`src/rtl/spy_draw_pkg.sv`:
```
// Shared types and constants for the cell drawing path.
// Contents: FSM state enum, default cell geometry, screen bounds,
// colour constants and the packed draw request carried between stages.
package spy_draw_pkg;

  typedef enum logic [1:0] {
    IDLE = 2'd0,
    DRAW = 2'd1,
    DONE = 2'd2
  } state_t;

  localparam int unsigned CELL_W_DEF  = 8;
  localparam int unsigned CELL_H_DEF  = 7;
  localparam int unsigned COORD_W_DEF = 8;

  localparam int unsigned SCREEN_W = 160;
  localparam int unsigned SCREEN_H = 120;

  localparam logic [2:0] COL_RED   = 3'b100;
  localparam logic [2:0] COL_WHITE = 3'b111;
  localparam logic [2:0] COL_BLACK = 3'b000;

  typedef struct packed {
    logic [COORD_W_DEF-1:0] x;
    logic [COORD_W_DEF-1:0] y;
    logic [2:0]             colour;
    logic                   full;
  } draw_req_t;

endpackage

```
`src/rtl/cell_plotter_if.sv`:
```
// Request/pixel bus between the grid stage, the cell plotter and the VGA adapter.
// master: drives start, x_in, y_in, colour_in, draw_full; observes status and pixels.
// slave : the plotter; drives ready, vga_x, vga_y, vga_colour, plot, busy, done, overflow.
interface cell_plotter_if #(
  parameter int unsigned COORD_W = 8
) ();

  logic               start;
  logic [COORD_W-1:0] x_in;
  logic [COORD_W-1:0] y_in;
  logic [2:0]         colour_in;
  logic               draw_full;

  logic               ready;
  logic [COORD_W-1:0] vga_x;
  logic [COORD_W-1:0] vga_y;
  logic [2:0]         vga_colour;
  logic               plot;
  logic               busy;
  logic               done;
  logic               overflow;

  modport master (
    output start, x_in, y_in, colour_in, draw_full,
    input  ready, vga_x, vga_y, vga_colour, plot, busy, done, overflow
  );

  modport slave (
    input  start, x_in, y_in, colour_in, draw_full,
    output ready, vga_x, vga_y, vga_colour, plot, busy, done, overflow
  );

endinterface

```
`src/rtl/draw_req_buf.sv`:
```
// One-entry pending request buffer with sticky overflow.
// Ports: clk, reset (async, active-low), i_wr/i_wr_req write side,
// i_rd consume strobe, o_rd_req/o_valid held entry, o_overflow sticky drop flag.
module draw_req_buf
  import spy_draw_pkg::*;
(
  input  logic      clk,
  input  logic      reset,
  input  logic      i_wr,
  input  draw_req_t i_wr_req,
  input  logic      i_rd,
  output draw_req_t o_rd_req,
  output logic      o_valid,
  output logic      o_overflow
);

  draw_req_t r_req;
  logic      r_valid;
  logic      r_overflow;

  // A write lands if the slot is empty or being drained this same cycle.
  always_ff @(posedge clk or negedge reset) begin
    if (!reset) begin
      r_req      <= '0;
      r_valid    <= 1'b0;
      r_overflow <= 1'b0;
    end else if (i_wr) begin
      if (!r_valid || i_rd) begin
        r_req   <= i_wr_req;
        r_valid <= 1'b1;
      end else begin
        r_overflow <= 1'b1;
      end
    end else if (i_rd) begin
      r_valid <= 1'b0;
    end
  end

  assign o_rd_req   = r_req;
  assign o_valid    = r_valid;
  assign o_overflow = r_overflow;

endmodule

```
`src/rtl/cell_plotter.sv`:
```
// Rasterises one cell request (top-left X/Y, colour, full/outline) into
// single-pixel plot commands for the 160x120 VGA adapter, one pixel per cycle.
// Ports: clk, reset (async, active-low), bus (cell_plotter_if.slave) carrying
// start/x_in/y_in/colour_in/draw_full in and ready/vga_*/plot/busy/done/overflow out.
// Optional: define CELL_PLOTTER_CLIP_EN to suppress plots outside the screen
// or whose coordinate sum carried out of COORD_W.
module cell_plotter
  import spy_draw_pkg::*;
#(
  parameter int unsigned CELL_W  = CELL_W_DEF,
  parameter int unsigned CELL_H  = CELL_H_DEF,
  parameter int unsigned COORD_W = COORD_W_DEF
) (
  input  logic         clk,
  input  logic         reset,
  cell_plotter_if.slave bus
);

  localparam int unsigned CX_W = (CELL_W > 1) ? $clog2(CELL_W) : 1;
  localparam int unsigned CY_W = (CELL_H > 1) ? $clog2(CELL_H) : 1;

  state_t             r_state;
  logic [CX_W-1:0]    r_cx;
  logic [CY_W-1:0]    r_cy;
  logic [COORD_W-1:0] r_x0;
  logic [COORD_W-1:0] r_y0;
  logic [2:0]         r_colour;
  logic               r_full;

  logic [COORD_W-1:0] r_vga_x;
  logic [COORD_W-1:0] r_vga_y;
  logic [2:0]         r_vga_colour;
  logic               r_plot;
  logic               r_busy;
  logic               r_done;
  logic               r_ready;

  draw_req_t          w_in_req;
  draw_req_t          w_buf_req;
  draw_req_t          w_next_req;
  logic               w_buf_valid;
  logic               w_buf_wr;
  logic               w_buf_rd;
  logic               w_buf_ovf;
  logic               w_load;
  logic               w_last_x;
  logic               w_last_y;
  logic               w_border;
  logic               w_visible;
  logic [COORD_W-1:0] w_px;
  logic [COORD_W-1:0] w_py;

  assign w_in_req.x      = COORD_W_DEF'(bus.x_in);
  assign w_in_req.y      = COORD_W_DEF'(bus.y_in);
  assign w_in_req.colour = bus.colour_in;
  assign w_in_req.full   = bus.draw_full;

  // Starts during a draw, or during DONE while the held entry is drained, go to the buffer.
  assign w_buf_wr = bus.start &&
                    ((r_state == DRAW) || ((r_state == DONE) && w_buf_valid));
  assign w_buf_rd = (r_state == DONE) && w_buf_valid;

  draw_req_buf u_buf (
    .clk        (clk),
    .reset      (reset),
    .i_wr       (w_buf_wr),
    .i_wr_req   (w_in_req),
    .i_rd       (w_buf_rd),
    .o_rd_req   (w_buf_req),
    .o_valid    (w_buf_valid),
    .o_overflow (w_buf_ovf)
  );

  // The held entry has priority over a same-cycle start when a cell completes.
  assign w_next_req = w_buf_rd ? w_buf_req : w_in_req;
  assign w_load     = ((r_state == IDLE) && bus.start) ||
                      ((r_state == DONE) && (w_buf_valid || bus.start));

  assign w_last_x = (r_cx == CX_W'(CELL_W - 1));
  assign w_last_y = (r_cy == CY_W'(CELL_H - 1));
  assign w_border = (r_cx == '0) || w_last_x || (r_cy == '0) || w_last_y;

`ifdef CELL_PLOTTER_CLIP_EN
  logic [COORD_W:0] w_sum_x;
  logic [COORD_W:0] w_sum_y;

  // The extra sum bit catches carry-out, which is always beyond the screen.
  assign w_sum_x   = {1'b0, r_x0} + (COORD_W+1)'(r_cx);
  assign w_sum_y   = {1'b0, r_y0} + (COORD_W+1)'(r_cy);
  assign w_px      = w_sum_x[COORD_W-1:0];
  assign w_py      = w_sum_y[COORD_W-1:0];
  assign w_visible = (w_sum_x < (COORD_W+1)'(SCREEN_W)) &&
                     (w_sum_y < (COORD_W+1)'(SCREEN_H));
`else
  assign w_px      = r_x0 + COORD_W'(r_cx);
  assign w_py      = r_y0 + COORD_W'(r_cy);
  assign w_visible = 1'b1;
`endif

  // Control FSM, raster counters and registered pixel outputs.
  always_ff @(posedge clk or negedge reset) begin
    if (!reset) begin
      r_state      <= IDLE;
      r_cx         <= '0;
      r_cy         <= '0;
      r_x0         <= '0;
      r_y0         <= '0;
      r_colour     <= '0;
      r_full       <= 1'b0;
      r_vga_x      <= '0;
      r_vga_y      <= '0;
      r_vga_colour <= '0;
      r_plot       <= 1'b0;
      r_busy       <= 1'b0;
      r_done       <= 1'b0;
      r_ready      <= 1'b1;
    end else begin
      r_plot <= 1'b0;
      r_done <= 1'b0;

      if (w_load) begin
        r_x0     <= COORD_W'(w_next_req.x);
        r_y0     <= COORD_W'(w_next_req.y);
        r_colour <= w_next_req.colour;
        r_full   <= w_next_req.full;
        r_cx     <= '0;
        r_cy     <= '0;
      end

      case (r_state)
        IDLE: begin
          if (bus.start) begin
            r_state <= DRAW;
            r_busy  <= 1'b1;
            r_ready <= 1'b0;
          end
        end

        DRAW: begin
          r_vga_x      <= w_px;
          r_vga_y      <= w_py;
          r_vga_colour <= r_colour;
          r_plot       <= (r_full || w_border) && w_visible;
          if (w_last_x) begin
            r_cx <= '0;
            if (w_last_y) begin
              r_state <= DONE;
            end else begin
              r_cy <= r_cy + CY_W'(1);
            end
          end else begin
            r_cx <= r_cx + CX_W'(1);
          end
        end

        DONE: begin
          r_done <= 1'b1;
          if (w_load) begin
            r_state <= DRAW;
          end else begin
            r_state <= IDLE;
            r_busy  <= 1'b0;
            r_ready <= 1'b1;
          end
        end

        default: begin
          r_state <= IDLE;
          r_busy  <= 1'b0;
          r_ready <= 1'b1;
        end
      endcase
    end
  end

  assign bus.ready      = r_ready;
  assign bus.vga_x      = r_vga_x;
  assign bus.vga_y      = r_vga_y;
  assign bus.vga_colour = r_vga_colour;
  assign bus.plot       = r_plot;
  assign bus.busy       = r_busy;
  assign bus.done       = r_done;
  assign bus.overflow   = w_buf_ovf;

endmodule

```
`src/flat_wrapper.sv`:
```
// flat-port wrapper written by rule: the top's interface ports become plain ports
module cell_plotter_flat import spy_draw_pkg::*;
#(
  parameter int unsigned CELL_W  = CELL_W_DEF,
  parameter int unsigned CELL_H  = CELL_H_DEF,
  parameter int unsigned COORD_W = COORD_W_DEF
)
  (clk, reset, bus_start, bus_x_in, bus_y_in, bus_colour_in, bus_draw_full, bus_ready, bus_vga_x, bus_vga_y, bus_vga_colour, bus_plot, bus_busy, bus_done, bus_overflow);
  cell_plotter_if #(.COORD_W(COORD_W)) bus_i ();
  input  logic clk;
  input  logic reset;
  input wire logic [$bits(bus_i.start)-1:0] bus_start;
  input wire logic [$bits(bus_i.x_in)-1:0] bus_x_in;
  input wire logic [$bits(bus_i.y_in)-1:0] bus_y_in;
  input wire logic [$bits(bus_i.colour_in)-1:0] bus_colour_in;
  input wire logic [$bits(bus_i.draw_full)-1:0] bus_draw_full;
  output wire logic [$bits(bus_i.ready)-1:0] bus_ready;
  output wire logic [$bits(bus_i.vga_x)-1:0] bus_vga_x;
  output wire logic [$bits(bus_i.vga_y)-1:0] bus_vga_y;
  output wire logic [$bits(bus_i.vga_colour)-1:0] bus_vga_colour;
  output wire logic [$bits(bus_i.plot)-1:0] bus_plot;
  output wire logic [$bits(bus_i.busy)-1:0] bus_busy;
  output wire logic [$bits(bus_i.done)-1:0] bus_done;
  output wire logic [$bits(bus_i.overflow)-1:0] bus_overflow;
  assign bus_i.start = bus_start;
  assign bus_i.x_in = bus_x_in;
  assign bus_i.y_in = bus_y_in;
  assign bus_i.colour_in = bus_colour_in;
  assign bus_i.draw_full = bus_draw_full;
  assign bus_ready = bus_i.ready;
  assign bus_vga_x = bus_i.vga_x;
  assign bus_vga_y = bus_i.vga_y;
  assign bus_vga_colour = bus_i.vga_colour;
  assign bus_plot = bus_i.plot;
  assign bus_busy = bus_i.busy;
  assign bus_done = bus_i.done;
  assign bus_overflow = bus_i.overflow;
  cell_plotter #(.CELL_W(CELL_W), .CELL_H(CELL_H), .COORD_W(COORD_W)) u_core (.clk(clk), .reset(reset), .bus(bus_i));
endmodule
```
`config.mk`:
```
export PLATFORM = ihp-sg13g2
export DESIGN_NAME = cell_plotter_flat
export DESIGN_NICKNAME = d
export VERILOG_FILES = /design/src/rtl/spy_draw_pkg.sv /design/src/rtl/cell_plotter_if.sv /design/src/rtl/draw_req_buf.sv /design/src/rtl/cell_plotter.sv /design/src/flat_wrapper.sv
export SDC_FILE = /design/constraint.sdc
export NUM_CORES = 1
export LEC_CHECK = 0
export BUFFER_PORTS_ARGS = -buffer_cell sg13g2_buf_2
export CORE_ASPECT_RATIO = 1.4
export CORE_MARGIN = 22
export CORE_UTILIZATION = 25
export DETAILED_ROUTE_END_ITERATION = 12
export GPL_TIMING_DRIVEN = 0
export PLACE_DENSITY = 0.47
export RECOVER_POWER = 50
export SYNTH_ARGS = -nofsm -noshare
export SYNTH_HDL_FRONTEND = slang
export SYNTH_HIERARCHICAL = 1
export SYNTH_SLANG_ARGS = --single-unit
```
`constraint.sdc`:
```
create_clock -name clk -period 2.8 [get_ports clk]
set_input_delay 0.56 -clock clk [delete_from_list [all_inputs] [get_ports clk]]
set_output_delay 0.56 -clock clk [all_outputs]
set_load 0.05 [all_outputs]
```
After elaboration in Yosys (flattened, before gate mapping). Index checks and enable logic that the tools add are counted.

$add $sub $neg: 4. Equality and inequality tests: 9. Multiplexer cells: 24. Bitwise logic cells: 2. Reductions and logical operators: 23.

Operator list (count): $mux 3 (7); $mux 20 (1); $add 8x3->8 (2); $mux 1 (10); $logic_or 1x1->1 (8); $add 3x1->3 const B (2); $eq 3x3->1 const B (2); $logic_not 3->1 (2); $mux 2 (3); $ne 2x1->1 const B (3); $pmux 1 s3 (2); $pmux 2 s3 (1); $reduce_and 2->1 (3); $reduce_and 3->1 (2); $logic_and 1x1->1 (4); $ne 2x2->1 const B (2); $reduce_bool 2->1 (2); $eq 2x1->1 const B (1); $eq 2x2->1 const B (1); $logic_not 2->1 (1); $not 1->1 (2); $logic_not 1->1 (1).

Flip-flop bits (word level): 73. Input bits: 23. Output and inout bits: 24. Logic and storage cells: 82.

Logic depth before layout (Yosys ltp). Gate-level depths: netlist (run 1).

Depth in word-level cells: 7. Depth in mapped cells: 8. Depth with buffers taken out: 6.

Cells and area by module. Netlist (run 1), hierarchy kept.

By module, submodules not included: cell_plotter (times used 1, cells each 282, area an instance 4686.4 µm², seq. area each 2498.4 µm²); draw_req_buf (times used 1, cells each 50, area an instance 1540.4 µm², seq. area each 1077.8 µm²).

Worst setup path before layout (run 1). Ideal clock, no wire load.

Path type: input-to-reg. From: input port bus_start. To: register u_core.r_colour[2]. Arrival: 1075 ps. Data required time: 2672 ps. Setup slack: 1597 ps. Stages on the path: 6. Cells stage by stage: inv_1 nor2_1 buf_1 nor2b_1 a21oi_1 a21oi_1.

Word-level cells in the longest chain between the ends: 3. Elaborated cells between the ends (all ways): 4. Those cells by class: reduce/logical: 4.

Ends and longest elaborated chain: from (decl) (RTL line flat_wrapper.sv:12) `input wire logic [$bits(bus_i.start)-1:0] bus_start;`; $logic_or 1x1->1 (RTL line cell_plotter.sv:77) `((r_state == DONE) && (w_buf_valid || bus.start));`; $logic_and 1x1->1 (RTL line cell_plotter.sv:77); $logic_or 1x1->1 (*) (RTL line cell_plotter.sv:76) `assign w_load = ((r_state == IDLE) && bus.start) ||`; to (signal assigned) (RTL line cell_plotter.sv:124) `r_colour <= w_next_req.colour;`; to (decl) (RTL line cell_plotter.sv:27) `logic [2:0] r_colour;`.

Every way passes the cells marked *; elsewhere a longest branch is shown, timed or not. A chain may end at the register's enable or synchronous reset.

Final worst setup path (run 1).
From: register u_core.r_state[1]. To: register u_core.u_buf.r_req (netlist bit u_core/u_buf/o_rd_req[7]).

Word-level cells in the longest chain between the ends: 5. Elaborated cells between the ends (all ways): 7. Those cells by class: eq/ne: 2; reduce/logical: 5.

Ends and longest elaborated chain: from (decl) (RTL line cell_plotter.sv:22) `state_t r_state;`; from (signal assigned) (RTL line cell_plotter.sv:103) `r_state <= IDLE;`; from (signal assigned) (RTL line cell_plotter.sv:133) `r_state <= DRAW;`; from (signal assigned) (RTL line cell_plotter.sv:147) `r_state <= DONE;`; $eq 2x2->1 (RTL line cell_plotter.sv:60) `((r_state == DRAW) || ((r_state == DONE) && w_buf_valid));`; $logic_and 1x1->1 (RTL line cell_plotter.sv:60); $logic_or 1x1->1 (*) (RTL line cell_plotter.sv:60); $logic_and 1x1->1 (*) (RTL line cell_plotter.sv:59) `assign w_buf_wr = bus.start &&`; via u_core.w_buf_wr (RTL line cell_plotter.sv:42) `logic w_buf_wr;`; $reduce_and 2->1 (no source line) (*); to (signal assigned) (RTL line draw_req_buf.sv:29) `r_req <= i_wr_req;`; to (decl) (RTL line draw_req_buf.sv:17) `draw_req_t r_req;`.

Mark *: on every way through the listed nets, which the timed path passes. The rest lies on a longest branch.

==> summary.md, run 1 <==
| Metric | Value |
|---|---|
| Final Cell Area | `0.007620 mm^2` |
| Synth top area share | `0.5743` |
| Cells after Synth | `332` |
| WP data arrival | `2.14 ns` |
| Cell internal pwr | `2318 uW` |
| CTS tree | `done` |
| Worst VDD drop | `3.663 mV` |
| Resized Gates After CTS | `0` |
| Tap Cells | `0` |
| Startpoint class of the critical path | `flip-flop` |
| Die span in x | `177.4 um` |
| Number of synthesized register bits | `73` |
| Largest net degree at the start of global routing | `17` |
| Clock Latency Late Sink | `0.29 ns` |
| Via count | `2,557` |
| CORE AREA | `0.02463 mm^2` |
| Metal3 wire len | `5496 um` |
| GP Congestion | `0.4854` |
| FP Rows | `49` |
| Post-DP Area | `0.006869 mm^2` |
| Yosys cell types | `25` |
| Clock Power Share | `0.448` |
| Most frequent cells in the layout | `73 x dfrbpq_1, 47 x buf_1, 46 x a21oi_1, 42 x buf_2, 33 x nor2_1` |
| Top post-synthesis cells by area | `dfrbpq_1 57%, mux2_1 7.3%, a21oi_1 6.7%, nor2_1 3.8%, o21ai_1 3.8%` |
| Global-route wire length before repair | `19,450 um` |
| Slew @ Worst Pin | `0.4884 ns` |
| Final Hold Fails | `0` |
| Post-route ant nets | `0` |
| Slew Viols, Final | `0` |
| Detailed Route WL | `12,750 um` |
| Max_cap viols | `0` |
| Max-fanout violation count | `1` |
| # clock sinks | `73` |
| RSZ-0062 raised after global routing | `no` |
| Crit-path max FO | `8` |
| Synth warn | `5` |
| Post-synthesis area per instance | `18.76 um^2` |
| I/O pin count | `47` |
| CTS H-Tree Depth | `4` |
| I/O Buffers | `46` |
| Via density per instance | `5.905` |
| Fin cells | `433` |
| Cell total after placement | `409` |
| Initial Util | `0.2529` |
| DRC | `0` |
| Initial antenna violation count | `0` |
| Post-CTS setup buffers | `0` |
| Leakage | `1.107 uW` |
| Metal4 wire len | `79 um` |
| Root Driver | `buf_8` |
| Initial DRC Count | `90` |
| Final Critical Period | `1.969 ns` |
| Setup_tns | `0 ns` |
| Tot GR Track Use | `0.04427` |
| CTS Buf Count | `17` |
| Hold buffer count at cts | `0` |
| Final nets | `451` |
| N_diodes | `0` |
| Die Y | `230.7 um` |
| Reg power frac | `0.532` |
| Final setup fails | `0` |
| CP Capture Type | `flip-flop` |
| Clock Skews | `0.003254 ns` |
| CTS clk-pin slew, worst paths | `0.03 ns` |
| Vias in the first global route | `2,748` |
| Commonest non-fill, non-tap cell in the layout | `dfrbpq_1` |
| Net switching power | `391.2 uW` |
| Layout area overhead | `22.38%` |
| Period utilization | `0.7034` |
| Wire length on Metal2 | `7176 um` |
| Pre-antenna DRT Iters | `4` |
| Crit Path Class | `reg2reg` |
| Syn Nets | `355` |
| Synthesized area | `0.006227 mm^2` |
| WL/cell | `29.45 um` |
| Dominant cell type by area after synthesis | `dfrbpq_1` |
| Hpwl dp | `10,070 um` |
| Slew Limit Headroom | `0.8052` |
| Failing checks | `fanout limit` |
| Combinational fraction of design power | `0.020` |
| Outcome | `finished, violations left` |
| Clk buf depth | `2` |
| Die area | `0.04093 mm^2` |
| Layout cell share with drive strength beyond 1 | `0.1524` |
| Grt total ovfl | `0` |
| Worst min-delay path class | `reg2reg` |
| FMAX | `0.5078 GHz` |
| Pwr dens | `355.6 mW/mm^2` |
| Register area share after synthesis | `0.5743` |
| Worst EP required | `2.97 ns` |
| Switching share of power | `0.1444` |
final timing paths:
path / slack (ns) / cells after the start / endpoint / from
setup reg to reg: 0.83 / 10 / u_core/u_buf/o_rd_req[7]$_DFFE_PN0P_ / u_core/r_state[1]$_DFFE_PN0P_
min in group asynchronous: 0.76 / 3 / u_core/u_buf/o_rd_req[11]$_DFFE_PN0P_ / reset
hold / removal: 0.28 / 2 / u_core/bus.vga_y[7]$_DFFE_PN0P_ / u_core/bus.vga_y[7]$_DFFE_PN0P_
hold reg to reg: 0.28 / 2 / u_core/bus.vga_y[7]$_DFFE_PN0P_ / u_core/bus.vga_y[7]$_DFFE_PN0P_
max in group asynchronous: 1.67 / 4 / u_core/bus.vga_x[4]$_DFFE_PN0P_ / reset
setup / recovery: 0.83 / 10 / u_core/u_buf/o_rd_req[7]$_DFFE_PN0P_ / u_core/r_state[1]$_DFFE_PN0P_
kinds of logic after synthesis:
logic type                synth area share
DFF                                 0.5743
muxes                              0.07285
buffers and inverters              0.04895
AOI/OAI and AO/OA                   0.1139
xor gates and xnor gates           0.04662
and+or+nand+nor                     0.1434
state kept, by name (all words and copies together), names as in the netlist, 2 cells and up:
register / count
u_core/r_cx: 3
u_core/bus.vga_colour: 3
u_core/r_state: 2
u_core/r_y0: 8
u_core/u_buf/o_rd_req: 20
u_core/r_x0: 8
u_core/r_colour: 3
u_core/bus.vga_y: 8
u_core/bus.vga_x: 8
u_core/r_cy: 3
final cells by class:
type,count,area (um^2)
fill,1640,17010
multi-input combinational,231,2346
clock buffer,17,749.3
sequential,73,3576
timing repair buffer,77,635.0
buffer,18,221.4
clock inverter,7,38.10
inverter,10,54.43
power groups by stage:
stage	combinational [uW]	clock, uW	sequential (uW)
2_1_floorplan	19.0	0	1450
3_3_place_gp	50.0	0	1450
3_5_place_dp	55.4	0	1450
4_1_cts	56.3	1240	1440
5_1_grt	61.7	1270	1440
6_report	54.6	1210	1440
through the flow:
stage	power, uW	utilization	hold WS, ns	worst slack, ns
2_1_floorplan	1471	-	0.2733	1.597
3_3_place_gp	1503	0.2698	0.2747	1.050
3_5_place_dp	1508	0.2789	0.2760	0.8185
4_1_cts	2735	0.3109	0.2836	0.7949
5_1_grt	2779	0.3094	0.2938	0.6670
6_report	2710	0.3094	0.2767	0.8306
synthesized netlist by cell type:
cell and number:
nand3_1 6, inv_1 10, nor3_1 3, nand2_2 1, nand2b_2 1, mux2_1 25
or2_1 3, nor2_1 33, nor4_1 1, nand2b_1 2, xnor2_1 10, buf_8 5
dfrbpq_1 73, a22oi_1 4, a21oi_1 46, nor2b_1 23, buf_16 1, buf_1 12
and3_1 1, a21o_1 1, nand4_1 3, and2_1 2, o21ai_1 26, xor2_1 10
nand2_1 30
metal layers:
layer / part of all wire / global-route usage / up-vias
Metal1: - / - / 1376
Metal2: 0.56 / 0.1132 / 1164
Metal3: 0.43 / 0.06848 / 17
Metal4: 0.0062 / 0 / 0
Metal5: 0 / 0 / -
worst max-delay path, cell delays in order, from the launching register on:
cell,delay [ns]
dfrbpq_1,0.23
nand2b_1,0.10
buf_1,0.10
buf_1,0.20
buf_1,0.15
buf_1,0.25
a21oi_1,0.16
nand2_2,0.08
buf_8,0.09
buf_1,0.25
mux2_1,0.23
No activity file was read; power rests on OpenSTA's default activity.
==> inputs of run 2 (changes only) <==
Clock period 2.8 ns to 1.9 ns, I/O delays scaled along.
==> run 2 against run 1 <==
Net effect:
- the flow still finishes with violations (fanout limit)
- combinational power is 48% higher
- worst hold slack about the same
- total power grew 47%
- wire length is 0.19% lower
- sequential power grew 47%
- final cell count unchanged
- setup slack worse by 0.67 ns
- critical path type unchanged
- critical endpoint unchanged
==> summary.md, run 2 (synthesis gave the netlist of run 1 again) <==
| Metric | Value |
|---|---|
| RSZ-0062 raised after global routing | `no` |
| FMAX | `0.5740 GHz` |
| Final setup fails | `0` |
| Worst VDD drop | `4.782 mV` |
| Hold path depth | `2` |
| Crit path top cell by count | `buf_1` |
| I/O Buffers | `46` |
| CTS H-Tree Depth | `4` |
| Die span in x | `177.4 um` |
| Vias in the first global route | `2,748` |
| Period utilization | `0.9169` |
| Max stage delay on crit path | `0.23 ns` |
| Startpoint class of the critical path | `flip-flop` |
| Critical path depth | `10` |
| Initial Util | `0.2529` |
| Worst min-delay path class | `reg2reg` |
| Pre-antenna DRT Iters | `4` |
| Hold buffer count at cts | `0` |
| CTS clk-pin slew, worst paths | `0.03 ns` |
| Outcome | `finished, violations left` |
| Clock Skews | `0.003241 ns` |
| Clock Latency Late Sink | `0.29 ns` |
| Commonest non-fill, non-tap cell in the layout | `dfrbpq_1` |
| Tap Cells | `0` |
| Root Driver | `buf_8` |
| I/O pin count | `47` |
| Final Hold Slack | `0.2767 ns` |
| Final Hold Fails | `0` |
| Crit-path cells | `nand2b_1 > buf_1 > buf_1 > buf_1 > buf_2 > a21oi_1 > nand2_2 > buf_8 > buf_2 > mux2_1` |
| Layout area overhead | `22.81%` |
| Max reg flops | `20` |
| Max-fanout violation count | `1` |
| Largest net degree at the start of global routing | `17` |
| Initial antenna violation count | `0` |
| Post-CTS setup buffers | `0` |
| Initial DRC Count | `83` |
| Global-route wire length before repair | `19,450 um` |
| Detailed Route WL | `12,730 um` |
| Leakage | `1.106 uW` |
| WL/cell | `29.39 um` |
| Pwr dens | `522.2 mW/mm^2` |
| Layout cell share with drive strength beyond 1 | `0.1524` |
| Die area | `0.04093 mm^2` |
| Slew Limit Headroom | `0.8061` |
| Hpwl dp | `10,070 um` |
| CTS Buf Count | `17` |
| DRC | `0` |
| CTS tree | `done` |
| Final nets | `451` |
| Max_cap viols | `0` |
| Crit-path max FO | `8` |
| Critical-path top delay cell | `dfrbpq_1` |
| Fill count | `1,636` |
| Tot GR Track Use | `0.04427` |
| WP buf/inv | `6` |
| WP data arrival | `1.92 ns` |
| Crit Path Class | `reg2reg` |
| Via density per instance | `5.942` |
| Final Critical Period | `1.742 ns` |
| Via count | `2,573` |
| Slew Viols, Final | `0` |
| Worst EP required | `2.07 ns` |
| CP Capture Type | `flip-flop` |
| Most frequent cells in the layout | `73 x dfrbpq_1, 48 x buf_1, 46 x a21oi_1, 41 x buf_2, 33 x nor2_1` |
| Delay-heaviest family, CP | `buffers and inverters` |
| Clk buf depth | `2` |
| Failing checks | `fanout limit` |
| Die Y | `230.7 um` |
| R2R cell count | `10` |
| N_diodes | `0` |
| Grt total ovfl | `0` |
| GP Congestion | `0.4854` |
| # clock sinks | `73` |
| FP Rows | `49` |
| Total Power | `3994 uW` |
| Post-route ant nets | `0` |
| Slew @ Worst Pin | `0.4861 ns` |
| CORE AREA | `0.02463 mm^2` |
## run 2: through the flow
stage	cell area, um^2	worst slack, ns	util	setup TNS, ns	cells
2_1_floorplan	6227	0.7530	-	0	332
3_3_place_gp	6644	0.3299	0.2698	0	378
3_5_place_dp	6869	-0.08155	0.2789	-0.9260	409
4_1_cts	7660	0.05070	0.3111	0	433
5_1_grt	7648	0.02370	0.3105	0	433
6_report	7648	0.1579	0.3105	0	433
## run 2: layout make-up
cell class	instances	area [um^2]	area share
Inverter	10	54.43	0.007117
Sequential cell	73	3576	0.4676
Timing Repair Buffer	77	633.2	0.08280
Clock inverter	7	38.10	0.004982
Buffer	18	250.4	0.03274
Multi-Input combinational cell	231	2346	0.3068
Clock buffer	17	749.3	0.09798
## run 2: timing repair
item | 4_1_cts | 5_1_grt
endpoints found under the hold margin | 0 | 0
gates resized for setup | 2 | 1
gates cloned | 0 | 0
setup endpoints to repair | 16 | 8
## run 2: report_power, final
part           internal, uW  switching [uW]
Combinational          38.6            42.1
Clock                  1270             520
Sequential             2110            15.2
Total                  3420             577
## run 2: path summary, 6_finish.rpt
kind	startpoint	endpoint	slack, ns
max	u_core/r_state[1]$_DFFE_PN0P_	u_core/u_buf/o_rd_req[7]$_DFFE_PN0P_	0.16
min reg2reg	u_core/bus.vga_y[7]$_DFFE_PN0P_	u_core/bus.vga_y[7]$_DFFE_PN0P_	0.28
max in group asynchronous	reset	u_core/bus.vga_x[4]$_DFFE_PN0P_	0.94
min in group asynchronous	reset	u_core/u_buf/o_rd_req[11]$_DFFE_PN0P_	0.58
max reg2reg	u_core/r_state[1]$_DFFE_PN0P_	u_core/u_buf/o_rd_req[7]$_DFFE_PN0P_	0.16
min	u_core/bus.vga_y[7]$_DFFE_PN0P_	u_core/bus.vga_y[7]$_DFFE_PN0P_	0.28
## run 2: worst min-delay path, cell delays in order, from the launching register on
cell	delay [ns]
dfrbpq_1	0.17
nand2_1	0.03
o21ai_1	0.04
## run 2: layer usage
layer	wire length, um	part of all wire	up-vias	global-route usage
Metal1	-	-	1377	-
Metal2	7123	0.56	1172	0.1132
Metal3	5481	0.43	24	0.06848
Metal4	122	0.0096	0	0
Metal5	0	0	-	0
==> inputs of run 3 (changes only) <==
Settings changed: CORE_MARGIN 22 to unset, SLEW_MARGIN set to 20.
Clock period 1.9 ns to 1.7 ns, I/O delays scaled along.
==> run 3 against run 2 <==
Net effect:
- the flow still finishes with violations (fanout limit)
- clock-buffer cell count unchanged
- die area fell by 8.8%
- sequential power up 12%
- first-iteration DRC count rose by 8.4%
- design area about the same
- via count about the same
- fmax is 13% higher
- critical path depth stayed put
- sequential share of layout area hardly changed
- global-route usage increased by 0.37 points
- clock skew is 0.0010 ns lower
- core utilization is essentially flat
==> summary.md, run 3 (synthesis gave the netlist of run 1 again) <==
| Metric | Value |
|---|---|
| Critical path depth | `10` |
| Slew Limit Headroom | `0.7987` |
| Pwr dens | `584.2 mW/mm^2` |
| Pre-antenna DRT Iters | `4` |
| Startpoint class of the critical path | `flip-flop` |
| Crit. Startpoint | `u_core/r_state[1]$_DFFE_PN0P_` |
| Slew Viols, Final | `0` |
| Outcome | `finished, violations left` |
| N_diodes | `0` |
| Worst VDD drop | `17.53 mV` |
| Crit Path Class | `reg2reg` |
| Grt total ovfl | `0` |
| Hpwl dp | `9885 um` |
| Final setup fails | `0` |
| WP data arrival | `1.71 ns` |
| Largest net degree at the start of global routing | `17` |
| Worst r2r src | `u_core/r_state[1]$_DFFE_PN0P_` |
| CTS Buf Count | `17` |
| WP buf/inv | `6` |
| Net switching power | `650.8 uW` |
| Crit-path max FO | `8` |
| Vias in the first global route | `2,675` |
| WL/cell | `29.29 um` |
| I/O pin count | `47` |
| CTS clk-pin slew, worst paths | `0.03 ns` |
| Root Driver | `buf_8` |
| Global-route wire length before repair | `19,040 um` |
| Hold path depth | `2` |
| CTS H-Tree Depth | `4` |
| Worst min-delay path class | `in2reg` |
| Max reg flops | `20` |
| Max stage delay on crit path | `0.23 ns` |
| Cell internal pwr | `3817 uW` |
| Clock Latency Late Sink | `0.29 ns` |
| WHS Endpoint | `u_core/u_buf/o_rd_req[15]$_DFFE_PN0P_` |
| Post-CTS setup buffers | `0` |
| Combinational fraction of design power | `0.020` |
| Detailed Route WL | `12,650 um` |
| Clock Power Share | `0.449` |
| Initial DRC Count | `90` |
| Die Y | `221.7 um` |
| Tap Cells | `0` |
| FMAX | `0.6513 GHz` |
| Initial antenna violation count | `0` |
| Leakage | `1.106 uW` |
| R2R cell count | `10` |
| Reg power frac | `0.531` |
| CP Capture Type | `flip-flop` |
| # clock sinks | `73` |
| I/O Buffers | `46` |
| Clock Skews | `0.002222 ns` |
| RSZ-0062 raised after global routing | `no` |
| Switching share of power | `0.1456` |
| Max-fanout violation count | `1` |
| DRC | `0` |
| Clk buf depth | `2` |
| Layout cell share with drive strength beyond 1 | `0.1412` |
| Pre-CTS setup slack | `-0.3158 ns` |
| Most frequent cells in the layout | `73 x dfrbpq_1, 53 x buf_1, 46 x a21oi_1, 33 x nor2_1, 32 x buf_2` |
| Worst R2R End | `u_core/u_buf/o_rd_req[4]$_DFFE_PN0P_` |
| Final Critical Period | `1.536 ns` |
| Crit-path cells | `nand2b_1 > buf_1 > buf_2 > buf_2 > buf_4 > a21oi_1 > nand2_2 > buf_8 > buf_4 > mux2_1` |
| Post-route ant nets | `0` |
| Fill count | `1,627` |
| Failing checks | `fanout limit` |
| Layout area overhead | `22.84%` |
| Worst EP required | `1.87 ns` |
| Initial Util | `0.2529` |
| CORE AREA | `0.02463 mm^2` |
| Critical-path top delay cell | `dfrbpq_1` |
| Tot GR Track Use | `0.04798` |
| CTS tree | `done` |
| FP Rows | `49` |
| Via density per instance | `5.951` |
| Die span in x | `168.4 um` |
| Via count | `2,571` |
| Worst setup margin | `0.1645 ns` |
| Worst hold path startpoint | `bus_x_in[3]` |
| Total Power | `4469 uW` |
| Die area | `0.03734 mm^2` |
| R2r setup slk | `0.16 ns` |
| Commonest non-fill, non-tap cell in the layout | `dfrbpq_1` |
| Delay-heaviest family, CP | `buffers and inverters` |
| Slew @ Worst Pin | `0.5047 ns` |
| Period utilization | `0.9032` |
| Hold buffer count at cts | `0` |
| Final Hold Fails | `0` |
| Max_cap viols | `0` |
| GP Congestion | `0.4731` |
| Final nets | `450` |
==> run 3: cell count changes in the layout (fill, tap and decap cells not counted) <==
cell,previous run,this run
buf_1,48,53
buf_4,0,3
buf_2,41,32
nand2_2,1,2
nand2_1,30,29
==> run 3: area by class of cell <==
type | instances | area (um^2) | share of cell area
Buffer | 18 | 252.2 | 0.03297
Sequential cell | 73 | 3576 | 0.4675
Timing Repair Buffer | 76 | 629.6 | 0.08231
Multi-Input combinational cell | 231 | 2350 | 0.3072
Clock inverter | 7 | 38.10 | 0.004981
Inverter | 10 | 54.43 | 0.007116
Clock buffer | 17 | 749.3 | 0.09796
==> run 3: power by group through the flow <==
stage	clock (uW)	sequential, uW	combinational [uW]
2_1_floorplan	0	2390	31.3
3_3_place_gp	0	2390	82.3
3_5_place_dp	0	2390	91.6
4_1_cts	2050	2370	92.7
5_1_grt	2100	2380	100
6_report	2010	2370	89.2
==> run 3: routing by layer <==
metal   global-route usage  vias to the layer above  routed length [um]
Metal2              0.1256                     1160                7025
Metal3             0.07257                       35                5431
Metal5                   0                        -                   0
Metal1                   -                     1376                   -
Metal4                   0                        0                 195
==> run 3: how the worst max path moves through the flow <==
stage / end / slack (ns)
final: u_core/u_buf/o_rd_req[4]$_DFFE_PN0P_ / 0.16
after floorplan: u_core/u_buf/o_rd_req[0]$_DFFE_PN0P_ / 0.55
after detailed placement: u_core/u_buf/o_rd_req[4]$_DFFE_PN0P_ / -0.32
after global placement: u_core/u_buf/o_rd_req[4]$_DFFE_PN0P_ / 0.15
after global routing: u_core/u_buf/o_rd_req[4]$_DFFE_PN0P_ / 0.03
after CTS: u_core/u_buf/o_rd_req[4]$_DFFE_PN0P_ / 0.02
==> run 3: through the flow <==
step	utilization	hold slack, ns	std cells	TNS, ns	cell area [um^2]
final	0.3106	0.2494	432	0	7650
after global routing	0.3106	0.2253	432	0	7650
after CTS	0.3113	0.2288	432	0	7666
after detailed placement	0.2786	0.2758	408	-4.643	6862
after global placement	0.2698	0.2754	378	0	6644
after floorplan	-	0.2733	332	0	6227
==> run 3: repair_timing <==
item | 4_1_cts | 5_1_grt
hold endpoints to repair | 0 | 0
endpoints found under the setup margin | 16 | 16
resized for setup | 6 | 4
